===== src/rtl/mips_pkg.sv =====
// mips_pkg: shared definitions for the MIPS integer pipeline.
//   - DW_DEFAULT / RW_DEFAULT : default datapath and register-index widths
//   - alu_func_e              : ALU function codes driven on alu_function
//   - ctrl_t                  : control bundle carried from ID through EX
package mips_pkg;

  localparam int DW_DEFAULT = 32;
  localparam int RW_DEFAULT = 5;

  typedef enum logic [3:0] {
    ALU_ADD = 4'b0000,
    ALU_SUB = 4'b0010,
    ALU_AND = 4'b0100,
    ALU_OR  = 4'b0101,
    ALU_NOR = 4'b0110,
    ALU_XOR = 4'b0111,
    ALU_SL  = 4'b1000,
    ALU_SRA = 4'b1001,
    ALU_SRL = 4'b1010
  } alu_func_e;

  typedef struct packed {
    logic wb_en;
    logic mem_read;
    logic mem_write;
  } ctrl_t;

  localparam ctrl_t CTRL_NONE = '0;

  function automatic ctrl_t ctrl_pack(input logic wb_en, input logic mem_read,
                                      input logic mem_write);
    ctrl_t c;
    c.wb_en     = wb_en;
    c.mem_read  = mem_read;
    c.mem_write = mem_write;
    return c;
  endfunction

endpackage


===== src/rtl/id_ex_stage_if.sv =====
// id_ex_if: all non-clock signals around the ID/EX stage.
//   master : the surrounding pipeline (ID stage, hazard control, EX/MEM and
//            MEM/WB forward sources); drives ID data, stall/flush, forwards.
//   slave  : the id_ex_stage itself; drives ALU operands, EX control and
//            the load-use stall request.
interface id_ex_if #(
  parameter int DW = 32,
  parameter int RW = 5
);

  // ID side
  logic          id_valid;
  logic [DW-1:0] id_pc;
  logic [DW-1:0] id_rs_val;
  logic [DW-1:0] id_rt_val;
  logic [DW-1:0] id_imm;
  logic [RW-1:0] id_rs_idx;
  logic [RW-1:0] id_rt_idx;
  logic [RW-1:0] id_dest;
  logic [3:0]    id_func;
  logic          id_use_imm;
  logic          id_wb_en;
  logic          id_mem_read;
  logic          id_mem_write;

  // pipeline control
  logic          stall;
  logic          flush;

  // forward sources
  logic          mem_fwd_en;
  logic [RW-1:0] mem_fwd_dest;
  logic [DW-1:0] mem_fwd_data;
  logic          wb_fwd_en;
  logic [RW-1:0] wb_fwd_dest;
  logic [DW-1:0] wb_fwd_data;

  // EX side
  logic          load_use_stall;
  logic          ex_valid;
  logic [DW-1:0] ex_pc;
  logic [DW-1:0] alu_dataa;
  logic [DW-1:0] alu_datab;
  logic [3:0]    alu_function;
  logic [DW-1:0] ex_store_data;
  logic [RW-1:0] ex_dest;
  logic          ex_wb_en;
  logic          ex_mem_read;
  logic          ex_mem_write;

  modport master (
    output id_valid, id_pc, id_rs_val, id_rt_val, id_imm, id_rs_idx, id_rt_idx,
           id_dest, id_func, id_use_imm, id_wb_en, id_mem_read, id_mem_write,
           stall, flush,
           mem_fwd_en, mem_fwd_dest, mem_fwd_data,
           wb_fwd_en, wb_fwd_dest, wb_fwd_data,
    input  load_use_stall, ex_valid, ex_pc, alu_dataa, alu_datab, alu_function,
           ex_store_data, ex_dest, ex_wb_en, ex_mem_read, ex_mem_write
  );

  modport slave (
    input  id_valid, id_pc, id_rs_val, id_rt_val, id_imm, id_rs_idx, id_rt_idx,
           id_dest, id_func, id_use_imm, id_wb_en, id_mem_read, id_mem_write,
           stall, flush,
           mem_fwd_en, mem_fwd_dest, mem_fwd_data,
           wb_fwd_en, wb_fwd_dest, wb_fwd_data,
    output load_use_stall, ex_valid, ex_pc, alu_dataa, alu_datab, alu_function,
           ex_store_data, ex_dest, ex_wb_en, ex_mem_read, ex_mem_write
  );

endinterface


===== src/rtl/id_ex_stage_fwd_mux.sv =====
// fwd_mux: per-operand forwarding select.
//   reg_idx/reg_val           : operand index and value held in ID/EX
//   mem_en/mem_dest/mem_data  : EX/MEM producer
//   wb_en/wb_dest/wb_data     : MEM/WB producer
//   operand                   : resolved operand value
// EX/MEM is younger than MEM/WB, so it wins when both match. r0 is
// hard-wired zero and is never forwarded.
module fwd_mux #(
  parameter int DW = 32,
  parameter int RW = 5
) (
  input  logic [RW-1:0] reg_idx,
  input  logic [DW-1:0] reg_val,
  input  logic          mem_en,
  input  logic [RW-1:0] mem_dest,
  input  logic [DW-1:0] mem_data,
  input  logic          wb_en,
  input  logic [RW-1:0] wb_dest,
  input  logic [DW-1:0] wb_data,
  output logic [DW-1:0] operand
);

  logic mem_hit;
  logic wb_hit;

  assign mem_hit = mem_en && (mem_dest != '0) && (mem_dest == reg_idx);
  assign wb_hit  = wb_en  && (wb_dest  != '0) && (wb_dest  == reg_idx);

  always_comb begin
    operand = reg_val;
    if (mem_hit) begin
      operand = mem_data;
    end else if (wb_hit) begin
      operand = wb_data;
    end
  end

endmodule


===== src/rtl/id_ex_stage.sv =====
// id_ex_stage: ID/EX pipeline register and ALU operand select.
//   clk, rst : clock, asynchronous active-high reset
//   bus      : id_ex_if slave port (ID inputs, stall/flush, EX/MEM and
//              MEM/WB forward sources in; ALU operands, EX control and
//              load_use_stall out)
// Holds one decoded instruction for its EX cycle, forwards operands from
// EX/MEM and MEM/WB, and bubbles EX when ID depends on a load in EX.
module id_ex_stage
  import mips_pkg::*;
#(
  parameter int DW = DW_DEFAULT,
  parameter int RW = RW_DEFAULT
) (
  input  logic   clk,
  input  logic   rst,
  id_ex_if.slave bus
);

  logic          r_valid;
  logic [DW-1:0] r_pc;
  logic [DW-1:0] r_rs_val;
  logic [DW-1:0] r_rt_val;
  logic [DW-1:0] r_imm;
  logic [RW-1:0] r_rs_idx;
  logic [RW-1:0] r_rt_idx;
  logic [RW-1:0] r_dest;
  logic [3:0]    r_func;
  logic          r_use_imm;
  ctrl_t         r_ctrl;

  logic          load_use;
  logic          wb_live;
  logic          cap_rs_hit;
  logic          cap_rt_hit;
  logic          hold_rs_hit;
  logic          hold_rt_hit;
  logic [DW-1:0] fwd_rs;
  logic [DW-1:0] fwd_rt;

  assign load_use = r_valid && r_ctrl.mem_read && (r_dest != '0) && bus.id_valid &&
                    ((bus.id_rs_idx == r_dest) || (bus.id_rt_idx == r_dest));

  // MEM/WB retires in the same edge we sample, so the register file read in
  // ID (or the value held in EX) may be stale; take the retiring data instead.
  assign wb_live     = bus.wb_fwd_en && (bus.wb_fwd_dest != '0);
  assign cap_rs_hit  = wb_live && (bus.wb_fwd_dest == bus.id_rs_idx);
  assign cap_rt_hit  = wb_live && (bus.wb_fwd_dest == bus.id_rt_idx);
  assign hold_rs_hit = wb_live && (bus.wb_fwd_dest == r_rs_idx);
  assign hold_rt_hit = wb_live && (bus.wb_fwd_dest == r_rt_idx);

  always_ff @(posedge clk or posedge rst) begin
    if (rst) begin
      r_valid   <= 1'b0;
      r_pc      <= '0;
      r_rs_val  <= '0;
      r_rt_val  <= '0;
      r_imm     <= '0;
      r_rs_idx  <= '0;
      r_rt_idx  <= '0;
      r_dest    <= '0;
      r_func    <= ALU_ADD;
      r_use_imm <= 1'b0;
      r_ctrl    <= CTRL_NONE;
    end else if (bus.flush) begin
      r_valid <= 1'b0;
      r_ctrl  <= CTRL_NONE;
    end else if (bus.stall) begin
      if (hold_rs_hit) begin
        r_rs_val <= bus.wb_fwd_data;
      end
      if (hold_rt_hit) begin
        r_rt_val <= bus.wb_fwd_data;
      end
    end else if (load_use) begin
      r_valid <= 1'b0;
      r_ctrl  <= CTRL_NONE;
    end else begin
      r_valid   <= bus.id_valid;
      r_pc      <= bus.id_pc;
      r_rs_val  <= cap_rs_hit ? bus.wb_fwd_data : bus.id_rs_val;
      r_rt_val  <= cap_rt_hit ? bus.wb_fwd_data : bus.id_rt_val;
      r_imm     <= bus.id_imm;
      r_rs_idx  <= bus.id_rs_idx;
      r_rt_idx  <= bus.id_rt_idx;
      r_dest    <= bus.id_dest;
      r_func    <= bus.id_func;
      r_use_imm <= bus.id_use_imm;
      r_ctrl    <= ctrl_pack(bus.id_wb_en, bus.id_mem_read, bus.id_mem_write);
    end
  end

  fwd_mux #(.DW(DW), .RW(RW)) u_fwd_rs (
    .reg_idx  (r_rs_idx),
    .reg_val  (r_rs_val),
    .mem_en   (bus.mem_fwd_en),
    .mem_dest (bus.mem_fwd_dest),
    .mem_data (bus.mem_fwd_data),
    .wb_en    (bus.wb_fwd_en),
    .wb_dest  (bus.wb_fwd_dest),
    .wb_data  (bus.wb_fwd_data),
    .operand  (fwd_rs)
  );

  fwd_mux #(.DW(DW), .RW(RW)) u_fwd_rt (
    .reg_idx  (r_rt_idx),
    .reg_val  (r_rt_val),
    .mem_en   (bus.mem_fwd_en),
    .mem_dest (bus.mem_fwd_dest),
    .mem_data (bus.mem_fwd_data),
    .wb_en    (bus.wb_fwd_en),
    .wb_dest  (bus.wb_fwd_dest),
    .wb_data  (bus.wb_fwd_data),
    .operand  (fwd_rt)
  );

  assign bus.load_use_stall = load_use;
  assign bus.ex_valid       = r_valid;
  assign bus.ex_pc          = r_pc;
  assign bus.alu_dataa      = fwd_rs;
  assign bus.alu_datab      = r_use_imm ? r_imm : fwd_rt;
  assign bus.alu_function   = r_func;
  assign bus.ex_store_data  = fwd_rt;
  assign bus.ex_dest        = r_dest;
  assign bus.ex_wb_en       = r_valid & r_ctrl.wb_en;
  assign bus.ex_mem_read    = r_valid & r_ctrl.mem_read;
  assign bus.ex_mem_write   = r_valid & r_ctrl.mem_write;

endmodule


===== src/flat_wrapper.sv =====
// flat-port wrapper written by rule: the top's interface ports become plain ports
module id_ex_stage_flat import mips_pkg::*;
#(
  parameter int DW = DW_DEFAULT,
  parameter int RW = RW_DEFAULT
)
  (clk, rst, bus_id_valid, bus_id_pc, bus_id_rs_val, bus_id_rt_val, bus_id_imm, bus_id_rs_idx, bus_id_rt_idx, bus_id_dest, bus_id_func, bus_id_use_imm, bus_id_wb_en, bus_id_mem_read, bus_id_mem_write, bus_stall, bus_flush, bus_mem_fwd_en, bus_mem_fwd_dest, bus_mem_fwd_data, bus_wb_fwd_en, bus_wb_fwd_dest, bus_wb_fwd_data, bus_load_use_stall, bus_ex_valid, bus_ex_pc, bus_alu_dataa, bus_alu_datab, bus_alu_function, bus_ex_store_data, bus_ex_dest, bus_ex_wb_en, bus_ex_mem_read, bus_ex_mem_write);
  id_ex_if #(.DW(DW), .RW(RW)) bus_i ();
  input  logic clk;
  input  logic rst;
  input wire logic [$bits(bus_i.id_valid)-1:0] bus_id_valid;
  input wire logic [$bits(bus_i.id_pc)-1:0] bus_id_pc;
  input wire logic [$bits(bus_i.id_rs_val)-1:0] bus_id_rs_val;
  input wire logic [$bits(bus_i.id_rt_val)-1:0] bus_id_rt_val;
  input wire logic [$bits(bus_i.id_imm)-1:0] bus_id_imm;
  input wire logic [$bits(bus_i.id_rs_idx)-1:0] bus_id_rs_idx;
  input wire logic [$bits(bus_i.id_rt_idx)-1:0] bus_id_rt_idx;
  input wire logic [$bits(bus_i.id_dest)-1:0] bus_id_dest;
  input wire logic [$bits(bus_i.id_func)-1:0] bus_id_func;
  input wire logic [$bits(bus_i.id_use_imm)-1:0] bus_id_use_imm;
  input wire logic [$bits(bus_i.id_wb_en)-1:0] bus_id_wb_en;
  input wire logic [$bits(bus_i.id_mem_read)-1:0] bus_id_mem_read;
  input wire logic [$bits(bus_i.id_mem_write)-1:0] bus_id_mem_write;
  input wire logic [$bits(bus_i.stall)-1:0] bus_stall;
  input wire logic [$bits(bus_i.flush)-1:0] bus_flush;
  input wire logic [$bits(bus_i.mem_fwd_en)-1:0] bus_mem_fwd_en;
  input wire logic [$bits(bus_i.mem_fwd_dest)-1:0] bus_mem_fwd_dest;
  input wire logic [$bits(bus_i.mem_fwd_data)-1:0] bus_mem_fwd_data;
  input wire logic [$bits(bus_i.wb_fwd_en)-1:0] bus_wb_fwd_en;
  input wire logic [$bits(bus_i.wb_fwd_dest)-1:0] bus_wb_fwd_dest;
  input wire logic [$bits(bus_i.wb_fwd_data)-1:0] bus_wb_fwd_data;
  output wire logic [$bits(bus_i.load_use_stall)-1:0] bus_load_use_stall;
  output wire logic [$bits(bus_i.ex_valid)-1:0] bus_ex_valid;
  output wire logic [$bits(bus_i.ex_pc)-1:0] bus_ex_pc;
  output wire logic [$bits(bus_i.alu_dataa)-1:0] bus_alu_dataa;
  output wire logic [$bits(bus_i.alu_datab)-1:0] bus_alu_datab;
  output wire logic [$bits(bus_i.alu_function)-1:0] bus_alu_function;
  output wire logic [$bits(bus_i.ex_store_data)-1:0] bus_ex_store_data;
  output wire logic [$bits(bus_i.ex_dest)-1:0] bus_ex_dest;
  output wire logic [$bits(bus_i.ex_wb_en)-1:0] bus_ex_wb_en;
  output wire logic [$bits(bus_i.ex_mem_read)-1:0] bus_ex_mem_read;
  output wire logic [$bits(bus_i.ex_mem_write)-1:0] bus_ex_mem_write;
  assign bus_i.id_valid = bus_id_valid;
  assign bus_i.id_pc = bus_id_pc;
  assign bus_i.id_rs_val = bus_id_rs_val;
  assign bus_i.id_rt_val = bus_id_rt_val;
  assign bus_i.id_imm = bus_id_imm;
  assign bus_i.id_rs_idx = bus_id_rs_idx;
  assign bus_i.id_rt_idx = bus_id_rt_idx;
  assign bus_i.id_dest = bus_id_dest;
  assign bus_i.id_func = bus_id_func;
  assign bus_i.id_use_imm = bus_id_use_imm;
  assign bus_i.id_wb_en = bus_id_wb_en;
  assign bus_i.id_mem_read = bus_id_mem_read;
  assign bus_i.id_mem_write = bus_id_mem_write;
  assign bus_i.stall = bus_stall;
  assign bus_i.flush = bus_flush;
  assign bus_i.mem_fwd_en = bus_mem_fwd_en;
  assign bus_i.mem_fwd_dest = bus_mem_fwd_dest;
  assign bus_i.mem_fwd_data = bus_mem_fwd_data;
  assign bus_i.wb_fwd_en = bus_wb_fwd_en;
  assign bus_i.wb_fwd_dest = bus_wb_fwd_dest;
  assign bus_i.wb_fwd_data = bus_wb_fwd_data;
  assign bus_load_use_stall = bus_i.load_use_stall;
  assign bus_ex_valid = bus_i.ex_valid;
  assign bus_ex_pc = bus_i.ex_pc;
  assign bus_alu_dataa = bus_i.alu_dataa;
  assign bus_alu_datab = bus_i.alu_datab;
  assign bus_alu_function = bus_i.alu_function;
  assign bus_ex_store_data = bus_i.ex_store_data;
  assign bus_ex_dest = bus_i.ex_dest;
  assign bus_ex_wb_en = bus_i.ex_wb_en;
  assign bus_ex_mem_read = bus_i.ex_mem_read;
  assign bus_ex_mem_write = bus_i.ex_mem_write;
  id_ex_stage #(.DW(DW), .RW(RW)) u_core (.clk(clk), .rst(rst), .bus(bus_i));
endmodule

===== config.mk =====
export PLATFORM = ihp-sg13g2
export DESIGN_NAME = id_ex_stage_flat
export DESIGN_NICKNAME = d
export VERILOG_FILES = /design/src/rtl/mips_pkg.sv /design/src/rtl/id_ex_stage_if.sv /design/src/rtl/id_ex_stage_fwd_mux.sv /design/src/rtl/id_ex_stage.sv /design/src/flat_wrapper.sv
export SDC_FILE = /design/constraint.sdc
export NUM_CORES = 1
export LEC_CHECK = 0
export BUFFER_PORTS_ARGS = -buffer_cell sg13g2_buf_2
export CORE_ASPECT_RATIO = 1.1
export CORE_MARGIN = 24
export CORE_UTILIZATION = 47
export DETAILED_ROUTE_END_ITERATION = 10
export PLACE_DENSITY = 0.79
export SYNTH_ARGS = -nofsm -noshare
export SYNTH_HDL_FRONTEND = slang
export SYNTH_SLANG_ARGS = --single-unit

===== constraint.sdc =====
create_clock -name clk -period 3.6 [get_ports clk]
set_input_delay 0.72 -clock clk [delete_from_list [all_inputs] [get_ports clk]]
set_output_delay 0.72 -clock clk [all_outputs]
set_load 0.01 [all_outputs]

Word-level counts from Yosys, hierarchy flattened
Cells that the tools add are included.
- input bits: 232
- output and inout bits: 142
- bits in registers: 152
- equality and inequality tests: 10
- reduce and logical (&&, ||, !) cells: 18
- muxes and demuxes: 17
- bitwise gates (word level): 6
- operator list (cell ; number):
    2-to-1 mux 32 bit ; 11
    == test 5 bit ; 8
    nonzero test 5 bit ; 3
    logical AND 1 bit ; 12
    2-to-1 mux 3 bit ; 3
    AND 1 bit ; 3
    2-to-1 mux 1 bit ; 3
    inverter 1 bit ; 3
    AND reduction 3 bit ; 1
    inequality test 2 x 1 -> 1 bit (second input constant) ; 1
    inequality test 2 bit (second input constant) ; 1
    AND reduction 2 bit ; 1
    logical OR 1 bit ; 1

Longest topological paths before layout
Gate-level depths: netlist of run 1.
- depth in word-level cells: 7
- mapped depth: 11
- gate-level depth less buffers: 6

By module
A second synthesis of run 1 with hierarchy kept.
- cell total of the unflattened synthesis: 693
- area, all modules: 17158.7 µm²
- by module, submodules not included (module ; area each (µm²) ; seq. area each (µm²) ; instances ; cells each):
    id_ex_stage ; 13856.5 ; 7446.3 ; 1 ; 511
    fwd_mux ; 1651.1 ; 0.0 ; 2 ; 91

Worst setup path after synthesis of run 1
Ideal clock, no wire load.
- kind: input to output
- start: input port bus_wb_fwd_dest[1]
- end: output port bus_alu_datab[10]
- data arrival time: 1705 ps
- data required time: 2880 ps
- path slack: 1175 ps
- stages on the path: 9
- cells stage by stage: buf_4 xor2_1 nor3_2 and3_1 buf_4 buf_4 nand2_1 a22oi_1 mux2_1
- longest elaborated chain between the ends: 6
- RTL lines (item ; RTL line ; source):
    start, declared ; flat_wrapper.sv:30 ; input wire logic [$bits(bus_i.wb_fwd_dest)-1:0] bus_wb_fwd_dest;
    nonzero test 5 bit ; id_ex_stage_fwd_mux.sv:27 ; assign wb_hit = wb_en && (wb_dest != '0) && (wb_dest == reg_idx);
    logical AND 1 bit ; id_ex_stage_fwd_mux.sv:27 ;
    logical AND 1 bit * ; id_ex_stage_fwd_mux.sv:27 ;
    2-to-1 mux 32 bit * ; id_ex_stage_fwd_mux.sv:33 ; end else if (wb_hit) begin
    2-to-1 mux 32 bit * ; id_ex_stage_fwd_mux.sv:31 ; if (mem_hit) begin
    via bus_ex_store_data[10] ; flat_wrapper.sv:38 ; output wire logic [$bits(bus_i.ex_store_data)-1:0] bus_ex_store_data;
    2-to-1 mux 32 bit * ; id_ex_stage.sv:120 ; assign bus.alu_datab = r_use_imm ? r_imm : fwd_rt;
    end, declared ; flat_wrapper.sv:36 ; output wire logic [$bits(bus_i.alu_datab)-1:0] bus_alu_datab;
Mark *: on every way through the listed nets, which the timed path passes. The rest lies on a longest branch.

Worst setup path after layout of run 1
- start: input port bus_mem_fwd_dest[3]
- end: output port bus_alu_datab[14]
- longest elaborated chain between the ends: 5
- RTL lines (item ; RTL line ; source):
    start, declared ; flat_wrapper.sv:27 ; input wire logic [$bits(bus_i.mem_fwd_dest)-1:0] bus_mem_fwd_dest;
    nonzero test 5 bit ; id_ex_stage_fwd_mux.sv:26 ; assign mem_hit = mem_en && (mem_dest != '0) && (mem_dest == reg_idx);
    logical AND 1 bit ; id_ex_stage_fwd_mux.sv:26 ;
    logical AND 1 bit * ; id_ex_stage_fwd_mux.sv:26 ;
    2-to-1 mux 32 bit * ; id_ex_stage_fwd_mux.sv:31 ;
    2-to-1 mux 32 bit * ; id_ex_stage.sv:120 ;
Every way passes the cells marked *; elsewhere a longest branch is shown, timed or not.

==> results of run 1 <==
worst max-delay path by stage:
stage / start / endpoint / slack [ns] / cells past startpoint
after CTS: bus_mem_fwd_dest[3] / bus_alu_datab[14] / 0.61 / 12
after detailed placement: bus_mem_fwd_dest[3] / bus_alu_datab[14] / 0.63 / 12
after floorplan: rst / u_core.bus.alu_function[0]$_DFFE_PP0P_ / 0.08 / 1
after global routing: bus_mem_fwd_dest[1] / bus_alu_datab[14] / 0.47 / 12
final: bus_mem_fwd_dest[3] / bus_alu_datab[14] / 0.61 / 12
after global placement: bus_mem_fwd_dest[4] / bus_alu_datab[15] / 0.66 / 12
final cells by class:
cell class | count | area [um2]
fill | 1747 | 13300
inverter | 98 | 533.4
clock buffer | 49 | 1504
multi-input combinational | 645 | 7379
clock inverter | 8 | 43.55
sequential | 152 | 7446
timing repair buffer | 495 | 4307
worst reg2reg max path: stages, from the launching register on:
cell	delay [ns]
dfrbpq_1	0.22
xor2_1	0.12
nor2_1	0.13
nand4_1	0.55
a21oi_1	0.20
nand2_2	0.18
buf_1	0.20
buf_1	0.18
a22oi_1	0.12
power groups by stage:
stage               clock [uW]  combinational [uW]  sequential, uW
floorplan                    0                 534            2630
global placement             0                 928            2630
detailed placement           0                 947            2640
CTS                       1930                 952            2630
global route              2010                1030            2640
finish                    1910                 950            2630
logic make-up (layout without fill, tap and decap cells):
group           Yosys count  count (layout)  share of synthesized area (%)
mux                     124             124                          13.57
compound gates          266             266                          15.76
buf+inv                 180             650                          10.89
simple gates            215             215                          11.52
flops                   152             152                          44.77
xor+xnor                 40              40                          3.491
per-layer routing:
| metal | track usage (%) | vias up | routed length [um] |
|---|---|---|---|
| Metal5 | 0 | - | 0 |
| Metal4 | 0.3323 | 0 | 1629 |
| Metal3 | 18.97 | 250 | 23100 |
| Metal2 | 25.80 | 4056 | 23500 |
| Metal1 | - | 4388 | - |
stage by stage:
step                std cells  worst slack, ns  instance area [um2]  hold WS, ns  total power [uW]
finish                   1447           0.6113                21210       0.2986              5490
global route             1447           0.4674                21210       0.3056              5685
CTS                      1447           0.6146                21210       0.2961              5503
detailed placement       1390           0.6253                19670       0.2882              3586
global placement         1390           0.6634                19670       0.2756              3563
floorplan                 977          0.08264                16640       0.2641              3168
state kept, by name (all words and copies together), names as in the netlist:
signal	cells
u_core.r_rs_idx	5
u_core.r_rs_val	32
u_core.bus.ex_valid	1
u_core.r_imm	32
u_core.bus.ex_dest	5
u_core.bus.alu_function	4
u_core.r_use_imm	1
u_core.r_rt_idx	5
u_core.r_rt_val	32
u_core.bus.ex_pc	32
u_core.r_ctrl	3
cell usage in the layout, fill, tap and decap left out, types with 5 or more instances in the layout:
cell and instances:
a21oi_1 63, a22oi_1 99, and2_1 35, and3_1 5, buf_1 109, buf_16 16
buf_2 385, buf_8 34, dfrbpq_1 152, inv_1 106, mux2_1 120, nand2_1 68
nand2b_1 63, nor2_1 10, nor2b_1 5, o21ai_1 98, xnor2_1 7, xor2_1 33
==> run metrics, run 1 <==
status=complete, but fails checks; failing checks=fanout limit; worst vdd ir=about 3600 uV; post-route setup TNS=0 ns; Syn Area/Cell=17.03 um2; DIE AREA=between 50000 and 60000 um2; CP bufs+invs=6; total grt overflow=0; clk sink count=around 150; HP Class=register to register; Tapcells=0; first-pass GRT wire length=between 60 and 70 mm; hold path start=u_core.r_rs_val[26]$_DFFE_PP0P_; register area share after synthesis=around 45%; drt first pass iters=5; leakage power=around 1.0 uW; Worst path top cell family by delay=buffers and inverters; PD cells=about 260 nW/um2; Clk network pwr share=34.9%; RSZ-0062 raised after global routing=no; Ports=374; Final Slew Violations=0; ANT nets after route=0; critical path's most frequent cell=buf_2; GRT Overall Usage=11.12%; switching share of power=a little over a fifth; deepest clock path buffer count=3; CTS Root Cell=buf_8; top cell type's share of synthesized area=44.77%; Synth Flop Type=dfrbpq_1; R2R cell count=8; Critical Path End Type=primary output; drt initial violations=just under 600; CORE AREA=about 35000 um2; P_sw=around 1200 uW; commonest cells in the netlist=dfrbpq_1, mux2_1, a22oi_1; Tmin final=2.989 ns; crit-path max cell delay=about 0.19 ns; worst path arrival time=approximately 2.3 ns; top-count cell post-synth=dfrbpq_1; Synth Cell Area=roughly 17000 um2; CP max stage cell=buf_1; die height=between 200 and 250 um; largest cells by area after synthesis=dfrbpq_1, mux2_1, a22oi_1; htree depth=5; r2r setup slk=roughly 1.6 ns; YS warnings=1; wire per inst=33.33 um; hold depth=2; post-layout net count=roughly 1700; vias=between 8000 and 9000; Tcrit/Tclk final=a little over 80%; postcts setup bufs=0; worst endpoint required time=around 2.9 ns; type of element launching the critical path=input pin; pins over their fanout limit=1; FP Rows=51; routed vias/inst=between 6 and 7; Clock Skews=around 0.004 ns; crit path kind=input pin to primary output; logic gate share of total power=about 17%; pin count of the biggest net entering global routing=17; P_int=approximately 4300 uW; post-synth top area cell=dfrbpq_1; DP HPWL=between 30 and 40 mm; r2r startpoint=u_core.r_rs_idx[3]$_DFFE_PP0P_; R2R Path End=u_core.r_rs_val[7]$_DFFE_PP0P_; port bufs=~370; Net Count, Synth=1209; post-cts resize count=0; share of layout cells above drive strength 1=a little under a third; #FFs+latches synth=152; Starting Density=48.20%; # DRC=0; Post-CTS Hold Fix Bufs=0; drt total wl=48.23 mm; Gate Count Post-Synth=~980; vias in the first global route=9159; Area Growth Syn to Fin=27.52%; worst skew pair latency=around 0.37 ns; Slew @ Worst Pin=0.6175 ns; Slew headroom=75.37%; CTS tree=done; Hold Path End=u_core.r_rs_val[26]$_DFFE_PP0P_; RePlAce Congestion=about 0.63; Finish-stage setup viols=0; Synth cell types=35; Final Hold Violating Endpoints=0; clock buffer count from CTS=49; # diodes=0; fin util=61.46%; Reg power frac=a little under half; max_cap viols=0; CTS clock-pin slew for the worst setup and hold paths=about 0.02 ns; die width=227.4 um; Max Clk Rate=0.3346 GHz; crit-path cells=buf_2 -> xnor2_1 -> nand3_1 -> nor4_1 -> buf_1 -> buf_2 -> buf_2 -> buf_1 -> a21oi_1 -> a22oi_1 -> mux2_1 -> buf_2; crit path max fanout=8; antenna violations before repair=0
No activity file was read; power rests on OpenSTA's default activity.
==> run 2: changes to the inputs <==
- ABC_AREA: not set -> 1
- CORE_UTILIZATION: 47 -> 54
- PLACE_DENSITY: 0.79 -> 0.83
- clock period: 3.6 -> 3 ns (I/O delays scaled with it)
==> run 2 against run 1 <==
The run still ends with fanout limit unresolved; global-route usage up 2.4 points; clock skew up 0.0020 ns; final cell count up 41%; synthesized area up 16%; design area up 15%; sequential power up 21%; sequential share of layout area down 4.4 points; hold slack worse by 0.0040 ns; synthesized cell count up 57%; largest cell class is now multi-input gates.
==> run metrics, run 2 <==
critical path's most frequent cell=nand3_1; # diodes=0 (unchanged); CTS tree=done; leading cell type in the layout, fill and taps excluded=nand3_1; Net Count, Synth=1765 (+46%); post-route setup TNS=0 ns (unchanged); top-count cell post-synth=nand3_1; CTS Root Cell=buf_8; ANT nets after route=0 (unchanged); htree depth=5 (unchanged); Synth cell types=21 (-40%); drt initial violations=957 (+61%); vias in the first global route=12427 (+36%); r2r startpoint=u_core.bus.ex_dest[4]$_DFFE_PP0P_; largest cells by area after synthesis=dfrbpq_1, nand3_1, nand2_1; worst skew pair latency=0.37 ns (about the same); type of element launching the critical path=input pin; #FFs+latches synth=152 (unchanged); R2R cell count=13 (+5); die width=228.3 um (+0.40%); crit path to=bus_alu_datab[29]; Syn Area/Cell=12.60 um2 (-26%); crit path kind=input pin to primary output; antenna violations before repair=0 (unchanged); Area Growth Syn to Fin=25.80%; Metal4 routed WL=3.629 mm (+120%); HP Class=register to register; WP depth=11 (-1); Critical Path End Type=primary output; CTS clock-pin slew for the worst setup and hold paths=0.02 ns (about the same); GRT Overall Usage=13.52% (+2.4 points); Synth Flop Type=dfrbpq_1; drt first pass iters=4 (-1); YS warnings=1 (unchanged); Tcrit/Tclk final=roughly 88%; DP HPWL=48.54 mm (+22%); top cell type's share of synthesized area=38.56% (-6.2 points); worst path arrival time=2.03 ns (-0.24 ns); Finish-stage setup viols=0 (unchanged); Final Hold Violating Endpoints=0 (unchanged); Tmin final=between 2 and 3 ns; CP bufs+invs=4 (-2); commonest cells in the netlist=nand3_1, nand2_1, dfrbpq_1; post-layout net count=2262 (+35%); RePlAce Congestion=0.6302 (+0.83%); CORE AREA=34700 um2 (+0.54%); status=complete, but fails checks; deepest clock path buffer count=3 (unchanged); pin count of the biggest net entering global routing=17 (unchanged); DIE AREA=56240 um2 (+0.82%); total grt overflow=0 (unchanged); Layout Cells excl Fill=2036 (+41%); worst endpoint required time=2.40 ns (-0.48 ns); r2r setup slk=1.03 ns (-0.54 ns); Clock Skews=0.006063 ns (+0.001955 ns); routed vias/inst=5.975 (-0.55%); Max Clk Rate=0.3807 GHz; Gate Count Post-Synth=1533 (+57%); die height=246.3 um (+0.41%); PD cells=278.3 nW/um2 (+7.5%); failing checks=fanout limit; crit-path cells=buf_2 -> xnor2_1 -> nand3_1 -> nor2b_2 -> buf_2 -> buf_1 -> nand3_1 -> nand3_1 -> nand3_1 -> nand2_1 -> buf_2; Ports=374 (unchanged); CP max stage cell=nor2b_2; Slew @ Worst Pin=0.4998 ns (-0.1177 ns); vias=12165 (+40%); Metal3 routed wirelength=28.36 mm (+23%); Final Slew Violations=0 (unchanged); Post-CTS Hold Fix Bufs=0 (unchanged); share of layout cells above drive strength 1=23.33% (-7.9 points); wire per inst=28.68 um (-14%); drt total wl=58.39 mm (+21%); crit-path max cell delay=0.20 ns (about the same); # DRC=0 (unchanged); port bufs=373 (unchanged); Metal2 WL=26.37 mm (+12%); postcts setup bufs=0 (unchanged); register area share after synthesis=38.56% (-6.2 points); Tapcells=0 (unchanged); FP Rows=51 (unchanged); leakage power=0.7995 uW (-20%); Starting Density=55.65% (+7.5 points); RSZ-0062 raised after global routing=no; Worst path top cell family by delay=simple AND/OR/NAND/NOR gates; max_cap viols=0 (unchanged); R2R Path End=u_core.r_rs_val[7]$_DFFE_PP0P_; first-pass GRT wire length=86.95 mm (+25%); Synth Cell Area=19310 um2 (+16%); timing startpoint of the critical path=bus_wb_fwd_dest[4]; crit path max fanout=8 (unchanged); top layer in use=Metal5; commonest non-fill, non-tap cells in the layout=nand3_1, nand2_1, buf_2; worst vdd ir=15010 uV (+320%); Slew headroom=80.07% (+4.7 points); pins over their fanout limit=1 (unchanged); post-cts resize count=0 (unchanged); post-synth top area cell=dfrbpq_1; placed cells=1979 (+42%); clk sink count=152 (unchanged); clock buffer count from CTS=49 (unchanged)
## run 2: layout make-up
| class | instances | area [um2] |
|---|---|---|
| flip-flops and latches | 152 | 7446 |
| inverters | 130 | 711.2 |
| multi-input cells | 1127 | 9729 |
| fillers | 1827 | 10410 |
| repair buffers | 570 | 4859 |
| clock inverters | 8 | 43.55 |
| clock buffers | 49 | 1504 |
## run 2: worst min-delay path by stage
stage | startpoint | endpoint | cells after the start
global placement | u_core.r_ctrl[1]$_DFFE_PP0P_ | u_core.r_ctrl[1]$_DFFE_PP0P_ | 2
global route | u_core.r_rs_val[25]$_DFFE_PP0P_ | u_core.r_rs_val[25]$_DFFE_PP0P_ | 2
detailed placement | u_core.r_rs_val[31]$_DFFE_PP0P_ | u_core.r_rs_val[31]$_DFFE_PP0P_ | 2
floorplan | u_core.r_rs_val[31]$_DFFE_PP0P_ | u_core.r_rs_val[31]$_DFFE_PP0P_ | 2
finish | u_core.bus.ex_pc[28]$_DFFE_PP0P_ | u_core.bus.ex_pc[28]$_DFFE_PP0P_ | 2
CTS | u_core.bus.ex_pc[8]$_DFFE_PP0P_ | u_core.bus.ex_pc[8]$_DFFE_PP0P_ | 2
## run 2: tightest hold or removal path, stage by stage, from the launching register on
cell and delay [ns]:
dfrbpq_1 0.18, inv_1 0.03, o21ai_1 0.05
## run 2: logic make-up after synthesis
kind of cell,synth area share (%)
flip-flops,38.56
XOR/XNOR,3.007
buffers and inverters,11.06
AO/OA/AOI/OAI,5.778
AND/OR/NAND/NOR,41.60
## run 2: power breakdown
group          internal, uW  switching [uW]  total [uW]
clock network          1590             714        2300
registers              3050             114        3170
logic                   545             747        1290
total                  5180            1580        6760
## run 2: stage by stage
stage	hold WS [ns]	cell area [um2]	utilization (%)	power [uW]	worst slack, ns
after global routing	0.3031	24290	70.01	7029	0.1823
after detailed placement	0.2881	22750	65.55	4458	0.3240
final	0.2946	24290	70.01	6761	0.3731
after CTS	0.2955	24290	70.01	6758	0.3220
after floorplan	0.2755	19310	-	3877	0.8712
after global placement	0.2870	22750	65.55	4422	0.3765
## run 2: layer usage
metal / track usage [%] / vias to the layer above
Metal1: - / 6121
Metal2: 30.11 / 5527
Metal3: 23.38 / 511
Metal4: 1.245 / 6
Metal5: 0 / -
==> run 3: changes to the inputs <==
- CORE_ASPECT_RATIO: 1.1 -> 1.5
- CORE_UTILIZATION: 54 -> 58
- PLACE_DENSITY: 0.83 -> 0.86
- clock period: 3 -> 3.39 ns (I/O delays scaled with it)
==> run 3 against run 2 <==
Global-route usage rose by 0.37 points; non-clock buffer count is 6 lower; via count is 1.9% higher; the flow still finishes with violations (fanout limit); clock skew grew 0.0025 ns; final cell count is 0.29% lower; register-to-register slack better by 0.32 ns; highest routed layer unchanged; largest cell class unchanged; hold slack is essentially flat.
==> run metrics, run 3 (synthesized netlist as in run 2, its figures left out) <==
status=complete, but fails checks; failing checks=fanout limit; Final Slew Violations=0 (unchanged); postcts setup bufs=0 (unchanged); first-pass GRT wire length=84.65 mm (-2.6%); logic gate share of total power=19.0% (about the same); # diodes=0 (unchanged); Slew headroom=80.86% (+0.79 points); multi-input logic area=9729 um2 (unchanged); HP Class=register to register; FP Rows=58 (+14%); leading cell type in the layout, fill and taps excluded=nand3_1; drt total wl=57.17 mm (-2.1%); type of element launching the critical path=input pin; leakage power=0.6882 uW (-14%); crit path kind=input pin to primary output; deepest clock path buffer count=3 (unchanged); Sequential Area=7446 um2 (unchanged); DP HPWL=47.55 mm (-2.0%); Finish-stage setup viols=0 (unchanged); Fillers=1569 (-14%); worst skew pair latency=0.37 ns (about the same); worst path arrival time=2.32 ns (+0.29 ns); DIE AREA=53480 um2 (-4.9%); post-layout net count=2256 (-0.27%); hold depth=2 (unchanged); Critical Path End Type=primary output; hold path start=u_core.bus.ex_pc[30]$_DFFE_PP0P_; commonest non-fill, non-tap cells in the layout=nand3_1, nand2_1, buf_2; hold_ws=0.2947 ns (+0.0001300 ns); RSZ-0062 raised after global routing=no; P_int=4586 uW (-12%); ANT nets after route=0 (unchanged); port bufs=373 (unchanged); Area Growth Syn to Fin=25.50%; Slew @ Worst Pin=0.4800 ns (-0.01983 ns); Tcrit/Tclk final=between 80% and 90%; PD cells=246.2 nW/um2 (-12%); Clock Skews=0.008537 ns (+0.002473 ns); clock buffer count from CTS=49 (unchanged); max_cap viols=0 (unchanged); RePlAce Congestion=0.6398 (+1.5%); drt first pass iters=5 (+1); vias=12398 (+1.9%); R2R Path End=u_core.r_imm[1]$_DFFE_PP0P_; GRT Overall Usage=13.89% (+0.37 points); vias in the first global route=12040 (-3.1%); htree depth=5 (unchanged); die height=271.5 um (+10%); total grt overflow=0 (unchanged); Hold Path End=u_core.bus.ex_pc[30]$_DFFE_PP0P_; CTS tree=done; clk sink count=152 (unchanged); crit path max fanout=8 (unchanged); antenna violations before repair=0 (unchanged); CTS clock-pin slew for the worst setup and hold paths=0.03 ns (about the same); Tapcells=0 (unchanged); pin count of the biggest net entering global routing=17 (unchanged); pins over their fanout limit=1 (unchanged); # DRC=0 (unchanged); Clk network pwr share=34.1% (about the same); Final Hold Violating Endpoints=0 (unchanged); CTS Root Cell=buf_8; R2R cell count=10 (-3); worst vdd ir=17140 uV (+14%); r2r setup slk=1.35 ns (+0.32 ns); switching share of power=23.15% (-0.15 points); post-route setup TNS=0 ns (unchanged); Reg power frac=46.9% (about the same); Post-CTS Hold Fix Bufs=0 (unchanged); die width=197.0 um (-14%); CORE AREA=32620 um2 (-6.0%); share of layout cells above drive strength 1=23.10% (-0.23 points); Max Clk Rate=0.3339 GHz; post-cts resize count=0 (unchanged); wire per inst=28.16 um (-1.8%); Tmin final=2.995 ns; Starting Density=59.19% (+3.5 points); worst endpoint required time=2.71 ns (+0.31 ns); r2r startpoint=u_core.bus.ex_dest[4]$_DFFE_PP0P_; drt initial violations=1145 (+20%); routed vias/inst=6.107 (+2.2%); Ports=374 (unchanged); P_sw=1381 uW (-12%)
[run 3: cell count changes in the layout (fill, tap and decap cells not counted)]
cell   previous run  this run
buf_2           385       378
buf_4             1         3
buf_8            34        33
[run 3: how the worst max path moves through the flow]
stage	from	endpoint	slack [ns]	cells after the start
after floorplan	bus_wb_fwd_dest[1]	bus_alu_datab[10]	1.17	11
after global placement	bus_wb_fwd_dest[2]	bus_alu_datab[12]	0.46	12
after detailed placement	bus_wb_fwd_dest[0]	bus_alu_datab[15]	0.43	12
after CTS	bus_wb_fwd_dest[0]	bus_alu_datab[15]	0.41	12
after global routing	bus_wb_fwd_dest[2]	bus_alu_datab[12]	0.26	12
final	bus_wb_fwd_dest[0]	bus_alu_datab[15]	0.39	12
[run 3: layout make-up]
type | count | area share [%]
multi-input cells | 1127 | 40.14
flip-flops and latches | 152 | 30.73
repair buffers | 564 | 19.81
clock buffers | 49 | 6.207
inverters | 130 | 2.935
clock inverters | 8 | 0.1797
[run 3: stage by stage]
stage                     total power [uW]  utilization (%)  instance area, um2  instances  worst slack (ns)
final                                 5968            74.29               24230       2030            0.3948
after global routing                  6197            74.29               24230       2030            0.2587
after CTS                             5969            74.29               24230       2030            0.4143
after detailed placement              3939            69.54               22690       1973            0.4256
after global placement                3907            69.54               22690       1973            0.4650
after floorplan                       3431                -               19310       1533             1.170
[run 3: critical path, cell delays in order]
cell and delay, ns:
buf_2 0.10, nor3_1 0.07, a21oi_1 0.27, buf_4 0.21
buf_1 0.15, buf_1 0.18, buf_1 0.16, nand3_1 0.14
nand3_1 0.09, nand3_1 0.12, nand2_1 0.06, buf_2 0.09
[run 3: per-layer routing]
layer	up-vias	GRT usage, %	wire, um
Metal5	-	0	36
Metal4	10	0.9219	4230
Metal3	653	22.01	25910
Metal2	5628	34.05	27000
Metal1	6107	-	-
[run 3: power groups by stage]
stage | clock network (uW) | registers (uW) | logic (uW)
after global routing | 2130 | 2820 | 1250
after CTS | 2040 | 2800 | 1130
final | 2030 | 2800 | 1130
after global placement | 0 | 2810 | 1100
after floorplan | 0 | 2810 | 624
after detailed placement | 0 | 2810 | 1130
